--- config.mk ---
export PLATFORM = ihp-sg13g2
export DESIGN_NAME = spi_sd_engine
export DESIGN_NICKNAME = d
export VERILOG_FILES = /design/src/rtl/spi_sd_engine.sv
export SDC_FILE = /design/constraint.sdc
export NUM_CORES = 1
export LEC_CHECK = 0
export BUFFER_PORTS_ARGS = -buffer_cell sg13g2_buf_2
export CAP_MARGIN = 10
export CORE_MARGIN = 22
export CORE_UTILIZATION = 25
export CTS_BUF_LIST = sg13g2_buf_16
export CTS_CLUSTER_DIAMETER = 150
export DETAILED_ROUTE_END_ITERATION = 10
export PLACE_DENSITY = 0.47
export REMOVE_ABC_BUFFERS = 1
export SYNTH_ARGS = -nofsm -noshare
export SYNTH_HDL_FRONTEND = slang
export SYNTH_SLANG_ARGS = --single-unit
--- constraint.sdc ---
create_clock -name clk -period 1.2 [get_ports clk]
set_clock_uncertainty 0.1 [all_clocks]
set_input_delay 0.18 -clock clk [delete_from_list [all_inputs] [get_ports clk]]
set_output_delay 0.18 -clock clk [all_outputs]
set_load 0.005 [all_outputs]
--- src/rtl/spi_sd_engine.sv ---
// Byte-serial SPI (mode 0) / 4-bit SD data engine with programmable SCLK divider,
// registered active-low slave selects and a CRC16-CCITT register per data lane.
module spi_sd_engine #(
    parameter int NUM_SS  = 4,
    parameter int DIV_W   = 8,
    parameter bit QUAD_EN = 1'b1
) (
    input  logic              clk,
    input  logic              reset,
    input  logic [DIV_W-1:0]  cfg_div,
    input  logic              cfg_quad,
    input  logic [NUM_SS-1:0] cfg_ss,
    input  logic              crc_clr,
    input  logic              crc_src,
    input  logic              tx_valid,
    output logic              tx_ready,
    input  logic [7:0]        tx_data,
    input  logic              tx_write,
    output logic              rx_valid,
    output logic [7:0]        rx_data,
    output logic              busy,
    output logic              sclk,
    output logic [NUM_SS-1:0] _ss,
    output logic [3:0]        sdo,
    output logic              sdo_oe,
    input  logic [3:0]        sdi,
    output logic [63:0]       crc_out
);

    typedef enum logic [1:0] {
        S_IDLE,
        S_LOW,
        S_HIGH,
        S_DONE
    } state_t;

    state_t            state_q, state_d;
    logic [DIV_W-1:0]  div_q, div_d;
    logic [DIV_W-1:0]  cnt_q, cnt_d;
    logic [2:0]        bit_q, bit_d;
    logic              quad_q, quad_d;
    logic              src_q, src_d;
    logic [7:0]        tx_sh_q, tx_sh_d;
    logic [7:0]        rx_sh_q, rx_sh_d;
    logic [7:0]        rx_data_q, rx_data_d;
    logic              sclk_q, sclk_d;
    logic [3:0]        sdo_q, sdo_d;
    logic              sdo_oe_q, sdo_oe_d;
    logic [NUM_SS-1:0] ss_q, ss_d;
    logic [3:0][15:0]  crc_q, crc_d;

    logic              accept;
    logic              load_quad;
    logic [3:0]        crc_bits;
    logic [7:0]        tx_next;

    function automatic logic [15:0] crc16_step(input logic [15:0] crc, input logic din);
        logic fb;
        fb = crc[15] ^ din;
        return {crc[14:0], 1'b0} ^ (fb ? 16'h1021 : 16'h0000);
    endfunction

    // In 1-bit mode the unused data lines idle high; MOSI rides on lane 0.
    function automatic logic [3:0] lane_drive(input logic [7:0] sh, input logic quad);
        return quad ? sh[7:4] : {3'b111, sh[7]};
    endfunction

    assign tx_ready  = !reset && (state_q == S_IDLE || state_q == S_DONE);
    assign accept    = tx_valid && tx_ready;
    assign load_quad = cfg_quad && QUAD_EN;

    // NOTE: every variable gets a default before the case, so no path leaves one
    // unassigned and no latch is inferred.
    always_comb begin
        state_d   = state_q;
        div_d     = div_q;
        cnt_d     = cnt_q;
        bit_d     = bit_q;
        quad_d    = quad_q;
        src_d     = src_q;
        tx_sh_d   = tx_sh_q;
        rx_sh_d   = rx_sh_q;
        rx_data_d = rx_data_q;
        sclk_d    = sclk_q;
        sdo_d     = sdo_q;
        sdo_oe_d  = sdo_oe_q;
        ss_d      = ss_q;
        crc_d     = crc_q;
        crc_bits  = src_q ? sdi : sdo_q;
        tx_next   = quad_q ? {tx_sh_q[3:0], 4'b0000} : {tx_sh_q[6:0], 1'b0};

        case (state_q)
            S_IDLE: begin
                ss_d = ~cfg_ss;
            end
            S_LOW: begin
                if (cnt_q == div_q) begin
                    cnt_d   = '0;
                    state_d = S_HIGH;
                    sclk_d  = 1'b1;
                    rx_sh_d = quad_q ? {rx_sh_q[3:0], sdi} : {rx_sh_q[6:0], sdi[0]};
                    if (quad_q) begin
                        for (int k = 0; k < 4; k++) begin
                            crc_d[k] = crc16_step(crc_q[k], crc_bits[k]);
                        end
                    end else begin
                        crc_d[0] = crc16_step(crc_q[0], crc_bits[0]);
                    end
                end else begin
                    cnt_d = cnt_q + 1'b1;
                end
            end
            S_HIGH: begin
                if (cnt_q == div_q) begin
                    cnt_d  = '0;
                    sclk_d = 1'b0;
                    if (bit_q == 3'd0) begin
                        state_d   = S_DONE;
                        rx_data_d = rx_sh_q;
                        sdo_d     = 4'hF;
                        sdo_oe_d  = 1'b0;
                    end else begin
                        state_d = S_LOW;
                        bit_d   = bit_q - 3'd1;
                        tx_sh_d = tx_next;
                        sdo_d   = lane_drive(tx_next, quad_q);
                    end
                end else begin
                    cnt_d = cnt_q + 1'b1;
                end
            end
            S_DONE: begin
                state_d = S_IDLE;
            end
            default: begin
                state_d = S_IDLE;
            end
        endcase

        // Accept is legal in IDLE and in DONE, the latter giving back-to-back bytes.
        if (accept) begin
            state_d  = S_LOW;
            div_d    = cfg_div;
            cnt_d    = '0;
            bit_d    = load_quad ? 3'd1 : 3'd7;
            quad_d   = load_quad;
            src_d    = crc_src;
            tx_sh_d  = tx_data;
            sdo_d    = lane_drive(tx_data, load_quad);
            sdo_oe_d = load_quad && tx_write;
            sclk_d   = 1'b0;
        end

        if (crc_clr) begin
            crc_d = '0;
        end
    end

    // NOTE: sequential state uses non-blocking assignments so every flop samples
    // the pre-edge values computed above, independent of statement order.
    always_ff @(posedge clk) begin
        if (reset) begin
            state_q   <= S_IDLE;
            div_q     <= '0;
            cnt_q     <= '0;
            bit_q     <= '0;
            quad_q    <= 1'b0;
            src_q     <= 1'b0;
            tx_sh_q   <= '0;
            rx_sh_q   <= '0;
            rx_data_q <= '0;
            sclk_q    <= 1'b0;
            sdo_q     <= 4'hF;
            sdo_oe_q  <= 1'b0;
            ss_q      <= '1;
            crc_q     <= '0;
        end else begin
            state_q   <= state_d;
            div_q     <= div_d;
            cnt_q     <= cnt_d;
            bit_q     <= bit_d;
            quad_q    <= quad_d;
            src_q     <= src_d;
            tx_sh_q   <= tx_sh_d;
            rx_sh_q   <= rx_sh_d;
            rx_data_q <= rx_data_d;
            sclk_q    <= sclk_d;
            sdo_q     <= sdo_d;
            sdo_oe_q  <= sdo_oe_d;
            ss_q      <= ss_d;
            crc_q     <= crc_d;
        end
    end

    assign rx_valid = !reset && (state_q == S_DONE);
    assign busy     = (state_q == S_LOW) || (state_q == S_HIGH);
    assign rx_data  = rx_data_q;
    assign sclk     = sclk_q;
    assign _ss      = ss_q;
    assign sdo      = sdo_q;
    assign sdo_oe   = sdo_oe_q;
    assign crc_out  = crc_q;

endmodule

==> results of run 1 <==
## worst max-delay path: stages, from the launching register on
cell	delay, ns
dfrbpq_2	0.18
xnor2_1	0.12
and4_2	0.26
buf_1	0.09
nand3_1	0.10
buf_4	0.13
a221oi_1	0.16
nand2b_1	0.11
## cells by family (layout without fill, tap and decap cells)
family | Yosys count | in the layout | synth area share, %
AND/OR/NAND/NOR | 285 | 285 | 22.07
flip-flops | 120 | 120 | 55.92
AO/OA/AOI/OAI | 98 | 98 | 8.647
buffers and inverters | 62 | 348 | 5.316
XOR/XNOR | 29 | 29 | 4.004
multiplexers | 23 | 23 | 3.970
other | 1 | 120 | 0.06904
## layout make-up
| class | instances | area (um2) |
|---|---|---|
| Timing Repair Buffer | 279 | 3689 |
| Sequential cell | 120 | 5891 |
| Clock inverter | 8 | 43.55 |
| Clock buffer | 49 | 2223 |
| Multi-Input combinational cell | 435 | 4757 |
| Tie cell | 120 | 870.9 |
| Inverter | 12 | 70.76 |
| Fill cell | 2536 | 24290 |
## per-layer routing
metal   wire length (um)  track usage [%]  vias to the layer above  part of all wire, %
Metal2             13630            13.15                     2146                   55
Metal3             11280            8.920                       17                   45
Metal5                 0                0                        -                    0
Metal1                 -                -                     2836                    -
Metal4                69                0                        0                 0.28
## layout by cell type (no fill, tap or decap), types with 9 or more instances in the layout
master,Yosys,final
a21oi_1,73,23
a21oi_2,0,50
and2_1,11,11
buf_1,21,68
buf_16,0,67
buf_2,19,133
buf_4,8,10
buf_8,2,29
dfrbpq_1,120,113
dlygate4sd3_1,0,21
inv_1,11,19
mux2_1,23,23
nand2_1,152,83
nand2_2,0,69
nand2b_1,12,12
nand3_1,13,13
nand4_1,10,10
nor2_1,45,19
nor2_2,0,26
nor3_1,22,14
nor3_2,1,9
o21ai_1,21,21
tiehi,1,120
xnor2_1,26,26
## sequential cells by signal, indices dropped and copies added (netlist names)
register  flops
div_q         8
rx_data       8
bit_q         3
state_q       2
cnt_q         8
sdo_oe        1
rx_sh_q       8
src_q         1
quad_q        1
_ss           4
crc_out      64
tx_sh_q       7
sdo           4
sclk          1
## path summary, 6_finish.rpt
check,from,endpoint,slack (ns),cells after the start
worst min-delay path,cfg_quad,sdo_oe$_SDFFE_PP0P_,0.02,3
worst max-delay path,div_q[7]$_SDFFE_PP0P_,sdo[0]$_SDFFE_PP1P_,-0.17,7
worst min register to register,sdo_oe$_SDFFE_PP0P_,sdo_oe$_SDFFE_PP0P_,0.20,2
worst max register to register,div_q[7]$_SDFFE_PP0P_,sdo[0]$_SDFFE_PP1P_,-0.17,7
## what timing repair did
| action | 4_1_cts | 5_1_grt |
|---|---|---|
| pin swaps | 86 | 41 |
| endpoints found under the setup margin | 114 | 113 |
| hold endpoints to repair | 21 | 0 |
| setup buffers | 17 | 10 |
| resized for setup | 141 | 92 |
| hold buffers | 21 | 0 |
## per-stage QoR
stage,worst slack (ns),utilization (%),TNS (ns),total power [W],cells
4_1_cts,-0.1544,40.40,-11.70,0.01490,1015
6_report,-0.1676,41.94,-12.95,0.01491,1023
5_1_grt,-0.2572,41.94,-22.13,0.01536,1023
3_3_place_gp,-0.1761,31.85,-13.88,0.006712,925
2_1_floorplan,-1.041,-,-76.57,0.006193,687
3_5_place_dp,-0.2101,31.85,-16.41,0.006712,925
## power by group
part           switching, W  internal (W)
sequential        0.0000788       0.00562
combinational      0.000633      0.000709
clock               0.00194       0.00592
total               0.00266        0.0122
==> summary.txt, run 1 <==
Outcome
  • Status: finished with violations
  • Failing checks: max-fanout violations, negative setup slack

Clocking
  • Clock-pin slew on the worst setup and hold paths: 0.02 ns
  • Total CTS buffers: 49
  • H-tree Lvls: 5
  • Clock Latency Late Sink: 0.28 ns
  • CTS Buffer Depth: 3
  • Clock Sinks: 120
  • CTS tree: done
  • CTS root buf: buf_16

Drt
  • Drt via density: 4.887
  • Post-route DRC violation count: 0
  • DR vias: 4999
  • DRT Wirelength: 24980 um
  • Initial DRT Pass Iterations: 4
  • DRT antenna net count: 0
  • DRT iter0 DRCs: 156
  • Avg WL per Cell: 24.41 um

Floorplanning
  • I/O pin count: 116
  • Die width: 249.1 um
  • Initial Util: 25.13%
  • Tapcells: 0
  • Die footprint: 62030 um2
  • Rows: 54
  • Die Y-Extent: 249.1 um
  • Core Area: 41840 um2

Worst hold path
  • Hold WC Path Type: input port to flop

STA
  • Tightest Pin Transition: 0.2802 ns
  • Final slew viol count: 0
  • Worst relative slew slack: 88.82%
  • Tmin final: 1.368 ns
  • FMAX: 731.2 MHz
  • Setup violators final: 106
  • Pins over their fanout limit: 1
  • Final worst-path cycle share: 114.0%
  • RSZ-0062 raised after global routing: yes
  • Setup slack after layout: -0.1676 ns
  • Final hold viol count: 0
  • Hold slack final: 0.02191 ns

Synthesis
  • Yosys warns: 1
  • Area contributors post-synth: dfrbpq_1 (56%), nand2_1 (10%), a21oi_1 (6.3%)
  • Area leader, netlist: dfrbpq_1
  • Synth Instances: 618
  • Sequential area share after synthesis: 55.92%
  • Main synth FF type: dfrbpq_1
  • Synth Register Bits: 120
  • Cell variety after synth: 32
  • Top-area cell type share of the netlist area: 55.92%
  • Post-Syn Area: 10510 um2
  • Syn_area_per_cell: 17.01 um2
  • Commonest cells post-synth: nand2_1 (152), dfrbpq_1 (120), a21oi_1 (73)
  • Count leader, synth: nand2_1

Finish
  • Area grow syn2layout: 66.90%
  • N_diodes: 0
  • Design area: 17550 um2
  • Share of layout cells above drive strength 1: 39.69%
  • # nets final: 1048

Power and ir drop
  • Worst vdd rail ir drop: 15.49 mV
  • Leak: 1668 nW
  • Pwr dens: 849.6 nW/um2

Worst setup path
  • Worst EP arrival: 1.43 ns
  • Critical Path RT: 1.26 ns
  • Setup Crit Path Kind: flop to flop
  • Worst Setup End Kind: flop
  • Worst Path Max Fanout: 7
  • Crit start category: flop

Run
  • Max cap viols: 0

GRT
  • Tot GR Track Use: 5.405%
  • Number of global-route vias before repair: 5472
  • Global-route wire length before repair: 37980 um
  • Initial antenna violation count: 0
  • GR Overflow Total: 0
  • Maximum number of pins on one net before global-route repair: 17

Place
  • Hpwl dp: 18490 um
  • Routability Congestion: 0.5082
  • Placement Cell Area: 13330 um2
  • Port-buffer cells: 115
Power figures use the tool's default switching activity.
==> run 2, diff against run 1 <==
--- a/config.mk
+++ b/config.mk
@@ -5,6 +5,7 @@
 export SDC_FILE = /design/constraint.sdc
 export NUM_CORES = 1
 export LEC_CHECK = 0
+export ABC_AREA = 1
 export BUFFER_PORTS_ARGS = -buffer_cell sg13g2_buf_2
 export CAP_MARGIN = 10
 export CORE_MARGIN = 22
==> summary.txt, run 2 <==
Outcome
  • Status: finished with violations
  • Failing checks: max-fanout violations, negative setup slack

Power and ir drop
  • Pwr dens: 857.4 nW/um2
  • Worst vdd rail ir drop: 18.35 mV
  • Leak: 1617 nW

Finish
  • Max FFs per register: 64
  • Final Non-Filler Cells: 1047
  • Layout Utilization: 41.36%
  • Commonest cells after routing, fill and taps aside: buf_2 (134), tiehi (120), dfrbpq_1 (116)
  • # nets final: 1072
  • N_diodes: 0
  • Commonest non-fill, non-tap cell in the layout: buf_2
  • Fillers: 2536
  • Area grow syn2layout: 63.07%
  • Share of layout cells above drive strength 1: 34.19%

STA
  • Pins over their fanout limit: 1
  • Final hold viol count: 0
  • FMAX: 741.4 MHz
  • Final slew viol count: 0
  • RSZ-0062 raised after global routing: yes
  • Setup violators final: 104
  • Tmin final: 1.349 ns
  • Tightest Pin Transition: 0.2250 ns
  • Setup slack after layout: -0.1488 ns
  • Worst relative slew slack: 91.03%
  • Final worst-path cycle share: 112.4%

Synthesis
  • Area leader, netlist: dfrbpq_1
  • Main synth FF type: dfrbpq_1
  • Synth Instances: 647
  • Post-Syn Area: 10290 um2
  • Sequential area share after synthesis: 57.11%
  • Cell variety after synth: 24
  • Count leader, synth: nor2_1
  • Top-area cell type share of the netlist area: 57.11%
  • Yosys warns: 1
  • Synth Register Bits: 120
  • Area contributors post-synth: dfrbpq_1 (57%), nor2_1 (9.4%), o21ai_1 (5.6%)
  • Syn_area_per_cell: 15.91 um2
  • Commonest cells post-synth: nor2_1 (134), dfrbpq_1 (120), o21ai_1 (64)

Worst setup path
  • Buf+Inv Stages, Crit Path: 3
  • Setup Crit Path Kind: flop to flop
  • Worst EP arrival: 1.40 ns
  • Worst Path Max Fanout: 7
  • Critical Path RT: 1.26 ns
  • Top cell by count, worst path: nor2_2
  • Crit-path max cell delay: 0.18 ns
  • Worst Setup End Kind: flop
  • Crit start category: flop
  • Cell Chain, Critical Path: xnor2_1 -> nand2_1 -> nor2_2 -> buf_2 -> nand3_1 -> buf_1 -> nor2_2 -> buf_8 -> nor2_2 -> nor3_2
  • Largest delay share family, worst path: simple AND/OR/NAND/NOR gates
  • Worst path slowest cell: dfrbpq_1

GRT
  • Global-route wire length before repair: 35940 um
  • Number of global-route vias before repair: 5353
  • Initial antenna violation count: 0
  • Tot GR Track Use: 5.183%
  • GR Overflow Total: 0
  • Maximum number of pins on one net before global-route repair: 17

Place
  • Port-buffer cells: 115
  • Hpwl dp: 17930 um
  • Routability Congestion: 0.5218
  • Pre-CTS setup slack: -0.1867 ns
  • Dpl cells: 963

Floorplanning
  • Initial Util: 25.36%
  • Rows: 53
  • Die width: 246.9 um
  • Die footprint: 60960 um2
  • Die Y-Extent: 246.9 um
  • Tapcells: 0
  • I/O pin count: 116
  • Core Area: 40580 um2

Clocking
  • CTS tree: done
  • H-tree Lvls: 5
  • Clock Latency Late Sink: 0.29 ns
  • Clock Sinks: 120
  • Clock-pin slew on the worst setup and hold paths: 0.02 ns
  • Total CTS buffers: 49
  • CTS Buffer Depth: 3
  • CTS root buf: buf_16

Drt
  • DRT iter0 DRCs: 210
  • Metal3 Wirelength: 10670 um
  • Drt via density: 4.855
  • Avg WL per Cell: 23.05 um
  • Post-route DRC violation count: 0
  • DRT antenna net count: 0
  • Initial DRT Pass Iterations: 4
  • Routed Metal4 length: 164 um
  • DRT Wirelength: 24130 um
  • DR vias: 5083
  • WL Metal2: 13300 um

Worst hold path
  • Hold WC Path Type: input port to flop

Run
  • Max cap viols: 0
## run 2: cell types whose count changed in the layout (fill, tap and decap cells not counted), moves of 9 or more
cell      previous run  this run
nand2_2             69        14
nor3_1              14        30
o21ai_1             21        64
mux2_1              23         0
nand2_1             83        45
a21oi_1             23        34
a21oi_2             50         8
nand4_1             10         1
and2_1              11         0
nand2b_1            12         1
inv_1               19        61
nor2_1              19        73
nor3_2               9        33
nor2_2              26        65
## run 2: what timing repair did
item | CTS | global route
setup buffers | 3 | 12
resized for setup | 24 | 172
endpoints found under the hold margin | 15 | 0
pin swaps | 11 | 39
hold buffers | 15 | 0
endpoints found under the setup margin | 106 | 117
## run 2: cell families after synthesis
logic type,count (synthesis),synth area share [%]
and+or+nand+nor,297,22.97
buffers and inverters,97,6.910
AOI/OAI and AO/OA,108,9.553
other,1,0.07051
xor gates and xnor gates,24,3.384
DFF,120,57.11
## run 2: final cells by class
class	instances	area [um2]	area share, %
clock buffers	49	2223	13.24
clock inverters	8	43.55	0.2594
inverters	59	364.7	2.173
multi-input cells	429	4251	25.33
flip-flops and latches	120	5886	35.07
tie cells	120	870.9	5.189
repair buffers	262	3146	18.74
## run 2: metrics by stage
stage	total power (W)	cell area [um2]	TNS (ns)	hold slack, ns
after floorplan	0.006049	10780	-122.18	0.1327
after global placement	0.006407	12960	-13.50	0.1848
after detailed placement	0.006405	12960	-15.61	0.1816
after CTS	0.01434	15610	-11.29	0.001138
after global routing	0.01482	16790	-20.00	0.0005713
final	0.01439	16790	-9.868	0.01740
## run 2: path summary, 6_finish.rpt
path | from | endpoint | slack [ns] | cells after the start
max | cnt_q[2]$_SDFFE_PP0P_ | rx_data[1]$_SDFFE_PP0P_ | -0.15 | 10
min | sdi[0] | rx_sh_q[0]$_SDFFE_PP0P_ | 0.02 | 3
max reg2reg | cnt_q[2]$_SDFFE_PP0P_ | rx_data[1]$_SDFFE_PP0P_ | -0.15 | 10
min reg2reg | div_q[7]$_SDFFE_PP0P_ | div_q[7]$_SDFFE_PP0P_ | 0.19 | 2
## run 2: power breakdown
group / switching, W / internal [W] / total, W
clock: 0.00191 / 0.00592 / 0.00783
sequential: 0.0000520 / 0.00558 / 0.00563
combinational: 0.000487 / 0.000440 / 0.000927
total: 0.00245 / 0.0119 / 0.0144
## run 2: worst register-to-register path, stage by stage (launching register included)
cell	delay [ns]
dfrbpq_1	0.18
xnor2_1	0.09
nand2_1	0.09
nor2_2	0.08
buf_2	0.09
nand3_1	0.10
buf_1	0.10
nor2_2	0.15
buf_8	0.14
nor2_2	0.04
nor3_2	0.07
## run 2: layer usage
metal	vias up	part of all wire (%)	global-route usage, %
Metal1	2865	-	-
Metal2	2181	55	12.50
Metal3	37	44	8.626
Metal4	0	0.68	0
Metal5	-	0	0
==> run 3, diff against run 2 <==
--- a/config.mk
+++ b/config.mk
@@ -13,7 +13,7 @@
 export CTS_BUF_LIST = sg13g2_buf_16
 export CTS_CLUSTER_DIAMETER = 150
 export DETAILED_ROUTE_END_ITERATION = 10
-export PLACE_DENSITY = 0.47
+export PLACE_DENSITY = 0.45
 export REMOVE_ABC_BUFFERS = 1
 export SYNTH_ARGS = -nofsm -noshare
 export SYNTH_HDL_FRONTEND = slang
==> constraint.sdc (replaced) <==
create_clock -name clk -period 1.3 [get_ports clk]
set_clock_uncertainty 0.1 [all_clocks]
set_input_delay 0.195 -clock clk [delete_from_list [all_inputs] [get_ports clk]]
set_output_delay 0.195 -clock clk [all_outputs]
set_load 0.005 [all_outputs]
==> summary.txt, run 3 (same netlist as run 2, synthesis figures left out) <==
Clocking
  • Clock Latency Late Sink: 0.29 ns
  • Clock-pin slew on the worst setup and hold paths: 0.02 ns
  • H-tree Lvls: 5
  • CTS tree: done
  • CTS root buf: buf_16
  • Total CTS buffers: 49
  • CTS Buffer Depth: 3
  • Clock Sinks: 120

Finish
  • Layout Utilization: 42.22%
  • Design area: 17130 um2
  • Max FFs per register: 64
  • Commonest cells after routing, fill and taps aside: buf_2 (132), tiehi (120), dfrbpq_1 (114)
  • Commonest non-fill, non-tap cell in the layout: buf_2
  • Multi-input gate area: 4336 um2
  • Area grow syn2layout: 66.46%
  • Fillers: 2507
  • Share of layout cells above drive strength 1: 37.16%
  • N_diodes: 0
  • Register area: 5890 um2
  • # nets final: 1061

Drt
  • DRT iter0 DRCs: 193
  • DRT Wirelength: 24490 um
  • Post-route DRC violation count: 0
  • Routed Metal4 length: 144 um
  • WL Metal2: 13590 um
  • Initial DRT Pass Iterations: 4
  • Avg WL per Cell: 23.63 um
  • DRT antenna net count: 0
  • DR vias: 5074
  • Metal3 Wirelength: 10750 um
  • Drt via density: 4.898

Place
  • Routability Congestion: 0.5186
  • Placement Cell Area: 12880 um2
  • Port-buffer cells: 115
  • Hpwl dp: 17960 um

STA
  • Setup slack after layout: -0.03720 ns
  • Final worst-path cycle share: 102.9%
  • Worst relative slew slack: 90.92%
  • Tightest Pin Transition: 0.2277 ns
  • Final slew viol count: 0
  • Final hold viol count: 0
  • Tmin final: 1.337 ns
  • Hold slack final: 0.01176 ns
  • Pins over their fanout limit: 1
  • Setup violators final: 48
  • FMAX: 747.8 MHz
  • RSZ-0062 raised after global routing: yes

Floorplanning
  • Die width: 246.9 um
  • Die footprint: 60960 um2
  • Rows: 53
  • Core Area: 40580 um2
  • Tapcells: 0
  • I/O pin count: 116
  • Initial Util: 25.36%
  • Die Y-Extent: 246.9 um

Worst setup path
  • Worst Setup End Kind: flop
  • Worst Path Max Fanout: 8
  • Setup Crit Path Kind: flop to flop
  • Worst EP arrival: 1.40 ns
  • Critical Path RT: 1.36 ns
  • Crit start category: flop

Outcome
  • Status: finished with violations
  • Failing checks: max-fanout violations, negative setup slack

GRT
  • Initial antenna violation count: 0
  • Maximum number of pins on one net before global-route repair: 17
  • Number of global-route vias before repair: 5305
  • Tot GR Track Use: 5.230%
  • Global-route wire length before repair: 36320 um
  • GR Overflow Total: 0

Worst hold path
  • Hold WC Path Type: input port to flop

Run
  • Max cap viols: 0

Power and ir drop
  • Worst vdd rail ir drop: 27.68 mV
  • Pwr dens: 775.4 nW/um2
  • Leak: 1605 nW
==> run 3: cell types whose count changed in the layout (fill, tap and decap cells not counted), moves of 3 or more <==
cell and change:
nor3_2 +5, buf_16 +10, nand2_2 -7, a21oi_1 +3
nor2_1 -23, a21oi_2 -3, buf_1 -14, nor2_2 +23
nor3_1 -5, nand2_1 +7
==> run 3: what timing repair did <==
action	in CTS	in global routing
pin swaps	29	55
setup buffers	8	13
hold buffers	14	0
gates resized for setup	76	158
endpoints found under the setup margin	87	113
hold endpoints to repair	14	0
==> run 3: worst max-delay path, stage by stage (launching register included) <==
cell and delay, ns:
dfrbpq_1 0.18, xnor2_1 0.10, nand2_1 0.08, nor2_2 0.08, nand3_1 0.15, nor2_2 0.09, buf_8 0.13, buf_16 0.10
buf_16 0.07, nor2_2 0.03, nor3_2 0.09
==> run 3: through the flow <==
step | setup TNS [ns] | std cells | setup WS [ns] | power (W)
finish | -0.5873 | 1036 | -0.03720 | 0.01329
global route | -9.773 | 1036 | -0.1365 | 0.01370
CTS | -0.4453 | 1024 | -0.02494 | 0.01328
detailed placement | -5.897 | 945 | -0.1169 | 0.005891
global placement | -5.584 | 945 | -0.1143 | 0.005892
floorplan | -111.38 | 728 | -1.681 | 0.005583
==> run 3: area by class of cell <==
type	count	share of cell area [%]
Sequential cell	120	34.37
Multi-Input combinational cell	429	25.31
Timing Repair Buffer	251	19.77
Clock buffer	49	12.97
Tie cell	120	5.083
Inverter	59	2.234
Clock inverter	8	0.2542
==> run 3: report_power, final <==
part	internal [W]	total [W]	switching, W
logic	0.000402	0.000839	0.000437
registers	0.00515	0.00520	0.0000518
clock network	0.00546	0.00724	0.00177
total	0.0110	0.0133	0.00226
==> run 3: final timing paths <==
path	end	slack, ns	startpoint	cells after the start
max	crc_out[41]$_SDFFE_PP0P_	-0.04	cnt_q[7]$_SDFFE_PP0P_	10
min	tx_sh_q[0]$_SDFFE_PP0P_	0.01	tx_data[0]	3
max reg2reg	crc_out[41]$_SDFFE_PP0P_	-0.04	cnt_q[7]$_SDFFE_PP0P_	10
min reg2reg	tx_sh_q[4]$_SDFFE_PP0P_	0.19	tx_sh_q[4]$_SDFFE_PP0P_	2
==> run 3: layer usage <==
layer | global-route usage [%] | up-vias | share of wire [%]
Metal5 | 0 | - | 0
Metal4 | 0 | 0 | 0.59
Metal2 | 12.58 | 2193 | 55
Metal1 | - | 2851 | -
Metal3 | 8.732 | 30 | 44
